### config.mk
export PLATFORM = ihp-sg13g2
export DESIGN_NAME = tstate_sequencer
export DESIGN_NICKNAME = d
export VERILOG_FILES = /design/src/rtl/cpu_pkg.sv /design/src/rtl/step_edge_detect.sv /design/src/rtl/tstate_sequencer.sv
export SDC_FILE = /design/constraint.sdc
export NUM_CORES = 1
export LEC_CHECK = 0
export BUFFER_PORTS_ARGS = -buffer_cell sg13g2_buf_2
export CORE_ASPECT_RATIO = 0.7
export CORE_MARGIN = 17
export CORE_UTILIZATION = 60
export CTS_CLUSTER_SIZE = 8
export DETAILED_ROUTE_END_ITERATION = 6
export PLACE_DENSITY_LB_ADDON = 0.3
export SLEW_MARGIN = 10
export SYNTH_ARGS = -nofsm -noshare
export SYNTH_HDL_FRONTEND = slang
export SYNTH_SLANG_ARGS = --single-unit
### constraint.sdc
create_clock -name clk -period 3.08 [get_ports clk]
set_clock_uncertainty 0.2 [all_clocks]
set_input_delay 0.616 -clock clk [delete_from_list [all_inputs] [get_ports clk]]
set_output_delay 0.616 -clock clk [all_outputs]
set_load 0.02 [all_outputs]
### src/rtl/cpu_pkg.sv
`default_nettype none
// ============================================================================
//  Module      : cpu_pkg
//  Description : Definitions shared by tstate_sequencer and
//                controller_sequencer: instruction-length and step-mode
//                encodings, the last T-state of each instruction length,
//                and the width of the one-hot T-state vector.
//  Revision    : 1.0 - initial release
// ============================================================================
package cpu_pkg;

    // Width of the one-hot T-state vector (T0..T14).
    localparam int RC_WIDTH = 15;

    // Instruction length reported by the controller.
    typedef enum logic [1:0] {
        MODE_1B   = 2'b00,
        MODE_2B   = 2'b01,
        MODE_3B   = 2'b10,
        MODE_RSVD = 2'b11
    } mode_e;

    // Debug stepping modes.
    typedef enum logic [1:0] {
        STEP_RUN    = 2'b00,
        STEP_TSTATE = 2'b01,
        STEP_INSTR  = 2'b10,
        STEP_RSVD   = 2'b11
    } step_mode_e;

    // Index of the final micro-step for each instruction length.
    localparam logic [3:0] LAST_T_1B = 4'd5;
    localparam logic [3:0] LAST_T_2B = 4'd9;
    localparam logic [3:0] LAST_T_3B = 4'd13;

    // Final T-state for a given instruction length. The reserved encoding
    // behaves like a 1-byte instruction so the machine keeps cycling.
    function automatic logic [3:0] last_t_for_mode(input logic [1:0] mode_in);
        logic [3:0] last_t;
        case (mode_in)
            MODE_1B: last_t = LAST_T_1B;
            MODE_2B: last_t = LAST_T_2B;
            MODE_3B: last_t = LAST_T_3B;
            default: last_t = LAST_T_1B;
        endcase
        return last_t;
    endfunction

endpackage
`default_nettype wire

### src/rtl/step_edge_detect.sv
`default_nettype none
// ============================================================================
//  Module      : step_edge_detect
//  Description : Rising-edge detector for the debug-panel step request.
//                The history register resets to 1 so that a request held
//                high through reset is not seen as a fresh edge.
//  Ports       : clk       - system clock
//                rst       - asynchronous active-high reset
//                step_req  - step request level
//                step_edge - high for the cycle in which step_req rises
//  Revision    : 1.0 - initial release
// ============================================================================
module step_edge_detect (
    input  logic clk,
    input  logic rst,
    input  logic step_req,
    output logic step_edge
);

    logic r_step_req_d;

    always_ff @(posedge clk or posedge rst) begin
        if (rst) begin
            r_step_req_d <= 1'b1;
        end else begin
            r_step_req_d <= step_req;
        end
    end

    assign step_edge = step_req & ~r_step_req_d;

endmodule
`default_nettype wire

### src/rtl/tstate_sequencer.sv
`default_nettype none
// ============================================================================
//  Module      : tstate_sequencer
//  Description : One-hot T-state ring counter for controller_sequencer.
//                Wraps at the last micro-step of the current instruction
//                length, freezes on HLT, and supports run, T-state-step and
//                instruction-step debug modes.
//  Ports       : clk, rst            - clock, async active-high reset
//                enable_ring_counter - 0 = HLT
//                mode                - instruction length (1/2/3 byte)
//                clear_cpu           - synchronous restart to T0
//                step_mode, step_req - debug stepping control
//                ring_counter        - one-hot T-state
//                t_index             - binary index of the T-state
//                instr_start         - ring_counter is T0
//                step_ack            - step-granted advance this cycle
//                paused, halted      - status flags
//                illegal_mode        - reserved mode seen at a wrap
//                instr_count         - instructions retired
//  Revision    : 1.0 - initial release
// ============================================================================
module tstate_sequencer #(
    parameter int RC_WIDTH  = cpu_pkg::RC_WIDTH,
    parameter int CNT_WIDTH = 16
) (
    input  logic                 clk,
    input  logic                 rst,
    input  logic                 enable_ring_counter,
    input  logic [1:0]           mode,
    input  logic                 clear_cpu,
    input  logic [1:0]           step_mode,
    input  logic                 step_req,
    output logic [RC_WIDTH-1:0]  ring_counter,
    output logic [3:0]           t_index,
    output logic                 instr_start,
    output logic                 step_ack,
    output logic                 paused,
    output logic                 halted,
    output logic                 illegal_mode,
    output logic [CNT_WIDTH-1:0] instr_count
);

    import cpu_pkg::*;

    localparam logic [RC_WIDTH-1:0] c_t0 = RC_WIDTH'(1);

    logic [RC_WIDTH-1:0]  r_ring;
    logic                 r_halted;
    logic                 r_illegal;
    logic [CNT_WIDTH-1:0] r_count;

    logic                 w_step_edge;
    logic [1:0]           w_step_mode;
    logic                 w_at_t0;
    logic                 w_valid;
    logic [3:0]           w_t_index;
    logic                 w_is_last;
    logic                 w_grant;
    logic                 w_step_grant;
    logic                 w_paused;
    logic                 w_advance;
    logic [RC_WIDTH-1:0]  w_ring_next;

    step_edge_detect u_step_edge_detect (
        .clk       (clk),
        .rst       (rst),
        .step_req  (step_req),
        .step_edge (w_step_edge)
    );

    // Index of the lowest asserted bit; only meaningful when the vector is
    // one-hot, which is the only case in which it is used for wrapping.
    always_comb begin
        w_t_index = 4'd0;
        for (int i = RC_WIDTH - 1; i >= 0; i--) begin
            if (r_ring[i]) begin
                w_t_index = 4'(i);
            end
        end
    end

    always_comb begin
        w_step_mode = (step_mode == STEP_RSVD) ? STEP_RUN : step_mode;
        w_at_t0     = (r_ring == c_t0);
        // The top T-state is never legitimately reached, so it is treated
        // like a corrupted vector and forces a restart at T0.
        w_valid     = (r_ring != '0) &&
                      ((r_ring & (r_ring - RC_WIDTH'(1))) == '0) &&
                      !r_ring[RC_WIDTH-1];
        w_is_last   = w_valid && (w_t_index == last_t_for_mode(mode));

        w_grant      = 1'b1;
        w_step_grant = 1'b0;
        w_paused     = 1'b0;
        case (w_step_mode)
            STEP_TSTATE: begin
                // Always waiting; each accepted edge is exactly one advance.
                w_grant      = w_step_edge;
                w_step_grant = w_step_edge;
                w_paused     = 1'b1;
            end
            STEP_INSTR: begin
                // Away from T0 the instruction free-runs to completion, so a
                // mid-instruction edge has no extra effect. At T0 it waits.
                w_grant      = !w_at_t0 || w_step_edge;
                w_step_grant = w_at_t0 && w_step_edge;
                w_paused     = w_at_t0;
            end
            default: begin
                w_grant      = 1'b1;
                w_step_grant = 1'b0;
                w_paused     = 1'b0;
            end
        endcase

        w_advance = enable_ring_counter && !r_halted && !clear_cpu && w_grant;

        if (!w_valid || w_is_last) begin
            w_ring_next = c_t0;
        end else begin
            w_ring_next = r_ring << 1;
        end
    end

    always_ff @(posedge clk or posedge rst) begin
        if (rst) begin
            r_ring    <= c_t0;
            r_halted  <= 1'b0;
            r_illegal <= 1'b0;
            r_count   <= '0;
        end else if (clear_cpu) begin
            r_ring    <= c_t0;
            r_halted  <= 1'b0;
            r_illegal <= 1'b0;
            r_count   <= '0;
        end else if (!enable_ring_counter && !r_halted) begin
            r_halted  <= 1'b1;
        end else if (w_advance) begin
            r_ring <= w_ring_next;
            if (w_is_last) begin
                r_count <= r_count + CNT_WIDTH'(1);
                if (mode == MODE_RSVD) begin
                    r_illegal <= 1'b1;
                end
            end
        end
    end

    assign ring_counter = r_ring;
    assign t_index      = w_t_index;
    assign instr_start  = w_at_t0;
    assign step_ack     = w_advance && w_step_grant;
    assign paused       = w_paused;
    assign halted       = r_halted;
    assign illegal_mode = r_illegal;
    assign instr_count  = r_count;

endmodule
`default_nettype wire

After elaboration in Yosys (flattened, before gate mapping). Index checks and enable logic that the tools add are counted.

Add/sub/neg operators: 2. Reduce and logical (&&, ||, !) cells: 26. Equal/unequal tests: 9. Bitwise gates (word level): 3. Muxes and demuxes: 35.

Operator list (number): $mux 16 (4); $mux 15 (4); $mux 4 (15); $add 16x1->16 const B (1); $and 15x15->15 (1); $eq 15x1->1 const B (1); $logic_not 15->1 (1); $reduce_bool 15->1 (1); $sub 15x1->15 const B (1); $logic_and 1x1->1 (9); $eq 2x2->1 const B (4); $pmux 4 s2 (1); $reduce_bool 2->1 (4); $mux 1 (7); $logic_not 1->1 (6); $pmux 1 s2 (3); $eq 2x1->1 const B (2); $eq 4x4->1 (1); $reduce_and 4->1 (1); $reduce_and 3->1 (1); $logic_or 1x1->1 (2); $mux 2 (1); $ne 2x2->1 const B (1); $reduce_and 2->1 (1); 2 further kinds (2).

Output and inout bits: 40. Bits of input ports: 9. Logic and storage cells: 80. Register bits after elaboration: 34.

Logic depth before layout (Yosys ltp). Gate-level depths: netlist (run 1).

Depth in word-level cells: 22. Depth in mapped cells: 10. Gate-level depth less buffers: 7.

By module. A second synthesis (run 1) with hierarchy kept.

Cells, all modules: 260. Area, all modules: 3793.8 um^2.

By module, submodules not included: tstate_sequencer (area each 3724.8 um^2, cells each 256, seq. area each 1616.6 um^2, times used 1); step_edge_detect (area each 68.9 um^2, cells each 4, seq. area each 49.0 um^2, times used 1).

Worst setup path before layout (run 1). Ideal clock, no wire load.

Path type: register to output. Start point: register r_ring[8], in the netlist ring_counter[8]. End point: output port step_ack. Buffers on the path: 0. Arrival time: 1.247 ns. Cell stages (with the launch flop): 6. Data required time: 2.264 ns. Setup slack: 1.017 ns. Cells stage by stage: dfrbpq_1 -> nor4_2 -> and4_1 -> a21oi_1 -> inv_1 -> and4_1.

Longest elaborated chain between the ends: 6. Elaborated cells on any way between the ends: 8. Those cells by class: 1 x eq/ne; 2 x mux; 5 x reduce/logical.

Ends and longest elaborated chain: start, declared (line tstate_sequencer.sv:47) `logic [RC_WIDTH-1:0] r_ring;`; start signal, assigned (line tstate_sequencer.sv:127) `r_ring <= c_t0;`; start signal, assigned (line tstate_sequencer.sv:132) `r_ring <= c_t0;`; start signal, assigned (line tstate_sequencer.sv:139) `r_ring <= w_ring_next;`; $eq 15x1->1 (*) (line tstate_sequencer.sv:84) `w_at_t0 = (r_ring == c_t0);`; via instr_start (line tstate_sequencer.sv:35) `output logic instr_start,`; $logic_not 1->1 (line tstate_sequencer.sv:105) `w_grant = !w_at_t0 || w_step_edge;`; $logic_or 1x1->1 (line tstate_sequencer.sv:105); $pmux 1 s2 (line tstate_sequencer.sv:95) `case (w_step_mode)`; $logic_and 1x1->1 (line tstate_sequencer.sv:116) `w_advance = enable_ring_counter && !r_halted && !clear_cpu && w_grant;`; $logic_and 1x1->1 (*) (line tstate_sequencer.sv:152) `assign step_ack = w_advance && w_step_grant;`; end, declared (line tstate_sequencer.sv:36) `output logic step_ack,`.

The timed path passes the listed nets; every way through them passes the cells marked *.

Final worst setup path (run 1).
Start point: register r_ring[4], in the netlist ring_counter[4]. End point: register r_count[1], in the netlist instr_count[1].

Longest elaborated chain between the ends: 9. Elaborated cells on any way between the ends: 21. Those cells by class: 1 x add/sub; 2 x eq/ne; 6 x mux; 1 x bitwise; 11 x reduce/logical.

Ends and longest elaborated chain: parallel branches: the longest is 8 deep, another holds $sub 15x1->15; $reduce_and 3->1 (no source line) (*); end signal, assigned (line tstate_sequencer.sv:141) `r_count <= r_count + CNT_WIDTH'(1);`; end, declared (line tstate_sequencer.sv:50) `logic [CNT_WIDTH-1:0] r_count;`.

Mark *: on every way between the ends. A chain may end at the register's enable or synchronous reset.

==> results_dict.tcl, run 1 <==
set metrics [dict create \
    status "finished, final reports clean" \
    ant_nets 0 \
    io_pins 49 \
    drt-metal2-wl_um 3645 \
    clk_latency_ns 0.23 \
    placed_area_sq_um 4160 \
    final_area_sq_um 4324 \
    r2r-end "instr_count[1]" \
    antenna_cells 0 \
    route.metal3.wl_um 3474 \
    grt_use_metal3_pct 13.89 \
    cp_max_fo 8 \
    cts_tree "done" \
    synth_warnings 1 \
    finalSetupTns_ns 0 \
    power-per-cell-area_nw_per_um2 226.1 \
    path_class "reg2reg" \
    min_from "instr_count[14]" \
    layout.cells.non_filler 321 \
    whs_path_depth 2 \
    grt_use_total_pct 8.234 \
    overflow 0 \
    drtPass1Iterations 4 \
    ff2ff_setup_slack_ns 0.67 \
    vias 1952 \
    cts.clk_slew.worst_paths_ns 0.04 \
    first_global_vias 1971 \
    syn_area_sq_um 3743 \
    regToRegStartpoint "ring_counter[4]" \
    synth_ff_type "dfrbpq_1" \
    worst_slew_pin_slew_ns 0.4075 \
    ir_drop_mv 2.023 \
    gp_congestion 0.5604 \
    grt_use_metal2_pct 19.79 \
    yosys.area.top_type "dfrbpq_1" \
    totalWireLength_um 7281 \
    syn_avg_cell_area_sq_um 14.85 \
    synth_compound_area_share_pct 14.44 \
    finalCriticalPeriod_ns 2.408 \
    cts_inserted_buffers 9 \
    hp-class "reg2reg" \
    synth_top_area_share_pct 44.50 \
    grt.metal4_usage_pct 0 \
    core_sq_um 5690 \
    die_h_um 100.1 \
    finalSetupViolCount 0 \
    synth_simple_gate_area_share_pct 30.68 \
    worstPathRequired_ns 2.98 \
    cp.arrival_ns 2.31 \
    synth_area_leaders "dfrbpq_1 44%, o21ai_1 7.5%, nand2_1 6.2%, a21oi_1 4.1%, inv_1 3.5%" \
    rows 16 \
    relSlewSlack_pct 83.75 \
    synthToLayoutAreaGrowth_pct 15.51 \
    dp_hpwl_um 5727 \
    grt_setup_unrepaired "no" \
    postCtsSetupRepairBufs 0 \
    synth_cell_type_count 30 \
    final_hold_viol_count 0 \
    reg2reg_depth 9 \
    fmax_mhz 415.2 \
    slew_violations 0 \
    nFillCells 264 \
    drc 0 \
    synth-seq-area-share_pct 44.50 \
    die_w_um 128.4 \
    dieArea_sq_um 12850 \
    synth_most_common_cell "dfrbpq_1" \
    wl_metal4_um 138 \
    drv_fanout 0 \
    synth_xor_area_share_pct 0.3878 \
    antenna_found_initial 0 \
    start_kind "flop" \
    grt_pass1_wl_um 11660 \
    h-tree-depth 3 \
    drv_cap 0 \
    synth_comb_area_leader "simple AND/OR/NAND/NOR gates" \
    hold_end "instr_count[14]" \
    grt-busiest-layer "Metal2" \
    placed_cells 306 \
    ys_seq_elements 34 \
    post_cts_resize_count 0 \
    synth_nets 261 \
    first_iter_violations 116 \
    io_buffers 48 \
    synth_cells 252 \
    yosys-top-cells-count "34 x dfrbpq_1, 32 x nand2_1, 31 x o21ai_1, 24 x inv_1, 17 x a21oi_1" \
    fin_crit_sh_pct 78.19 \
    cts.sinks 34 \
    tap_cells 0 \
    muxShareOfSynthArea_pct 2.908 \
    layout-drive-gt1-share_pct 19.63 \
    endpoint_kind "flop" \
    finalPower_mw 0.9777 \
    grt_start_max_net_pins 9 \
    holdBufCountCts 0 \
    initial_utilization_pct 65.78 \
    nets 326 \
    cts_root_buf "buf_4" \
    clock_path_buffers 2 \
    utilization_pct 75.99 \
    wire_per_inst_um 22.68 \
    power.leakage_nw 108.3 \
    vias_per_cell 6.081 \
]
==> report_power, final <==
group | switching, mW | internal, mW
logic | 0.0918 | 0.0479
clock network | 0.106 | 0.113
registers | 0.00832 | 0.610
total | 0.207 | 0.771
==> sequential cells by signal (all words and copies together) (netlist names) <==
register,count
ring_counter,15
halted,1
illegal_mode,1
u_step_edge_detect.r_step_req_d,1
instr_count,16
==> metrics by stage <==
stage / hold WS (ns) / worst slack (ns)
floorplan: 0.1496 / 1.017
global route: 0.1578 / 0.5004
detailed placement: 0.1222 / 0.4986
global placement: 0.1128 / 0.6110
CTS: 0.1333 / 0.7045
finish: 0.1329 / 0.6717
==> worst max-delay path, stage by stage, from the launching register on <==
cell and delay [ns]:
dfrbpq_1 0.26, nor4_2 0.29, nand3_1 0.22, a21o_1 0.16, a221oi_1 0.23, nand4_1 0.36
buf_1 0.21, buf_1 0.13, or3_1 0.15, a21oi_1 0.07
==> final cells by class <==
class	instances	area, sq um	share of cell area [%]
clock buffer	9	130.6	3.021
clock inverter	6	32.66	0.7553
inverter	24	130.6	3.021
multi-input combinational	184	1813	41.92
sequential	34	1666	38.52
timing repair buffer	64	551.6	12.76
==> cells by family after synthesis <==
group,after synthesis
DFF,34
muxes,6
buffers and inverters,34
and+or+nand+nor,121
AOI/OAI and AO/OA,56
xor gates and xnor gates,1
==> how the worst max path moves through the flow <==
| stage | start | to | depth (start not counted) | slack [ns] |
|---|---|---|---|---|
| 2_1_floorplan | ring_counter[8] | step_ack | 5 | 1.02 |
| 3_3_place_gp | step_req | instr_count[2] | 10 | 0.61 |
| 3_5_place_dp | step_req | instr_count[1] | 10 | 0.50 |
| 4_1_cts | ring_counter[4] | instr_count[1] | 9 | 0.70 |
| 5_1_grt | ring_counter[4] | instr_count[1] | 9 | 0.50 |
| 6_report | ring_counter[4] | instr_count[1] | 9 | 0.67 |
==> placed cells by master (no fill, tap or decap), types with 4 or more instances in the layout <==
master / netlist / final
nor2b_1: 13 / 13
nor4_1: 4 / 4
nand2_1: 32 / 32
nand4_1: 7 / 7
nand2b_1: 4 / 4
o21ai_1: 31 / 31
and4_1: 6 / 6
inv_1: 24 / 30
a21oi_1: 17 / 17
nand3_1: 9 / 9
nor3_1: 4 / 4
buf_1: 4 / 16
or3_1: 8 / 8
nor2_1: 16 / 16
dfrbpq_1: 34 / 34
mux2_1: 6 / 6
buf_4: 3 / 9
or2_1: 5 / 5
buf_2: 0 / 48
a221oi_1: 4 / 4
==> layer usage <==
metal | share of wire (%) | up-vias
Metal5 | 0.32 | -
Metal3 | 48 | 40
Metal1 | - | 1033
Metal2 | 50 | 876
Metal4 | 1.9 | 3
Power figures use the tool's default switching activity.
==> inputs of run 2 (changes only) <==
--- a/config.mk
+++ b/config.mk
@@ -8,7 +8,7 @@
 export BUFFER_PORTS_ARGS = -buffer_cell sg13g2_buf_2
 export CORE_ASPECT_RATIO = 0.7
 export CORE_MARGIN = 17
-export CORE_UTILIZATION = 60
+export CORE_UTILIZATION = 50
 export CTS_CLUSTER_SIZE = 8
 export DETAILED_ROUTE_END_ITERATION = 6
 export PLACE_DENSITY_LB_ADDON = 0.3
==> constraint.sdc (replaced) <==
create_clock -name clk -period 2.1 [get_ports clk]
set_clock_uncertainty 0.2 [all_clocks]
set_input_delay 0.42 -clock clk [delete_from_list [all_inputs] [get_ports clk]]
set_output_delay 0.42 -clock clk [all_outputs]
set_load 0.02 [all_outputs]
==> run 2 against run 1 <==
Effect of this change: clock-buffer cell count stayed put; clock power increased by 50%; register-to-register slack worse by 0.56 ns; via count increased by 7.5%; hold slack got worse by 0.0097 ns.
==> results_dict.tcl, run 2 (same netlist as run 1, synthesis figures left out) <==
set metrics [dict create \
    die_w_um 137.4 \
    min_from "step_req" \
    clock_path_buffers 2 \
    io_pins 49 \
    fmax_mhz 500.4 \
    finalCriticalPeriod_ns 1.998 \
    worst_slew_pin_slew_ns 0.2546 \
    clk_latency_ns 0.23 \
    layout-drive-gt1-share_pct 21.20 \
    cts_root_buf "buf_4" \
    final_hold_viol_count 0 \
    regToRegStartpoint "ring_counter[0]" \
    crit_start "ring_counter[6]" \
    ir_drop_mv 5.079 \
    fin_ws_ns 0.1017 \
    dp_slack_ns -0.01087 \
    grt_start_max_net_pins 9 \
    finalPower_mw 1.469 \
    ant_nets 0 \
    antenna_cells 0 \
    slew_violations 0 \
    fin_crit_sh_pct 95.16 \
    power.leakage_nw 172.7 \
    start_kind "flop" \
    worstPathRequired_ns 1.48 \
    grt_use_total_pct 7.901 \
    layout_commonest_cell "buf_2" \
    gp_congestion 0.5225 \
    io_buffers 48 \
    first_iter_violations 181 \
    drv_cap 0 \
    dp_hpwl_um 6049 \
    finalSetupViolCount 0 \
    antenna_found_initial 0 \
    totalWireLength_um 8107 \
    drc 0 \
    cts_inserted_buffers 9 \
    cp.arrival_ns 1.38 \
    cp_max_fo 7 \
    core_sq_um 6989 \
    endpoint_kind "primary output" \
    rows 18 \
    placed_cells 319 \
    relSlewSlack_pct 89.84 \
    tap_cells 0 \
    cts_tree "done" \
    cts.sinks 34 \
    grt_pass1_wl_um 13040 \
    nFillCells 383 \
    initial_utilization_pct 53.56 \
    hp-class "in2reg" \
    first_global_vias 2068 \
    dieArea_sq_um 14620 \
    vias 2099 \
    die_h_um 106.4 \
    overflow 0 \
    drtPass1Iterations 4 \
    holdWs_ns 0.1232 \
    largest_reg_flops 16 \
    synthToLayoutAreaGrowth_pct 21.57 \
    h-tree-depth 3 \
    path_class "reg2out" \
    status "finished, final reports clean" \
    layout_common_cells "54 x buf_2, 38 x buf_1, 32 x nand2_1" \
    cts.clk_slew.worst_paths_ns 0.04 \
    holdBufCountCts 0 \
    placed_area_sq_um 4260 \
    drv_fanout 0 \
    vias_per_cell 6.014 \
    wire_per_inst_um 23.23 \
    final_area_sq_um 4551 \
    layout.cells.non_filler 349 \
    grt_setup_unrepaired "yes" \
    nets 354 \
    power-per-cell-area_nw_per_um2 322.8 \
]
## run 2: critical path, cell delays in order (launching register included)
cell,delay (ns)
dfrbpq_2,0.22
nor4_2,0.21
buf_1,0.12
and4_2,0.19
a21oi_2,0.07
inv_1,0.07
and4_1,0.17
buf_2,0.10
## run 2: final cells by class
cell class	instances	area, sq um	area share (%)
multi-input cells	184	1820	39.99
inverters	24	130.6	2.871
repair buffers	92	765.7	16.83
clock buffers	9	130.6	2.871
clock inverters	6	32.66	0.7177
flip-flops and latches	34	1671	36.72
## run 2: per-stage QoR
step | setup TNS [ns] | utilization (%)
CTS | 0 | 63.50
global placement | -0.03361 | 60.96
floorplan | 0 | -
detailed placement | -0.02209 | 60.96
finish | 0 | 65.11
global route | -0.6831 | 65.11
## run 2: report_power, final
group / internal, mW / switching (mW) / total [mW]
Combinational: 0.0864 / 0.150 / 0.236
Clock: 0.165 / 0.163 / 0.329
Sequential: 0.895 / 0.00884 / 0.904
Total: 1.15 / 0.322 / 1.47
## run 2: what timing repair did
action,CTS,global route
setup endpoints to repair,9,18
setup buffers,2,13
pin swaps,2,8
cloned,0,0
resized for setup,0,7
## run 2: final timing paths
check | endpoint | slack (ns) | cells past startpoint
min | u_step_edge_detect.r_step_req_d | 0.12 | 2
min in group asynchronous | u_step_edge_detect.r_step_req_d | 0.30 | 2
max | step_ack | 0.10 | 7
max reg2reg | instr_count[4] | 0.11 | 9
min reg2reg | instr_count[14] | 0.13 | 2
max in group asynchronous | instr_count[10] | 0.97 | 4
## run 2: metal layers
layer | vias up | track usage [%] | wire length [um]
Metal3 | 80 | 13.11 | 3709
Metal5 | - | 0 | 31
Metal2 | 923 | 19.33 | 4041
Metal1 | 1088 | - | -
Metal4 | 8 | 0.1345 | 324
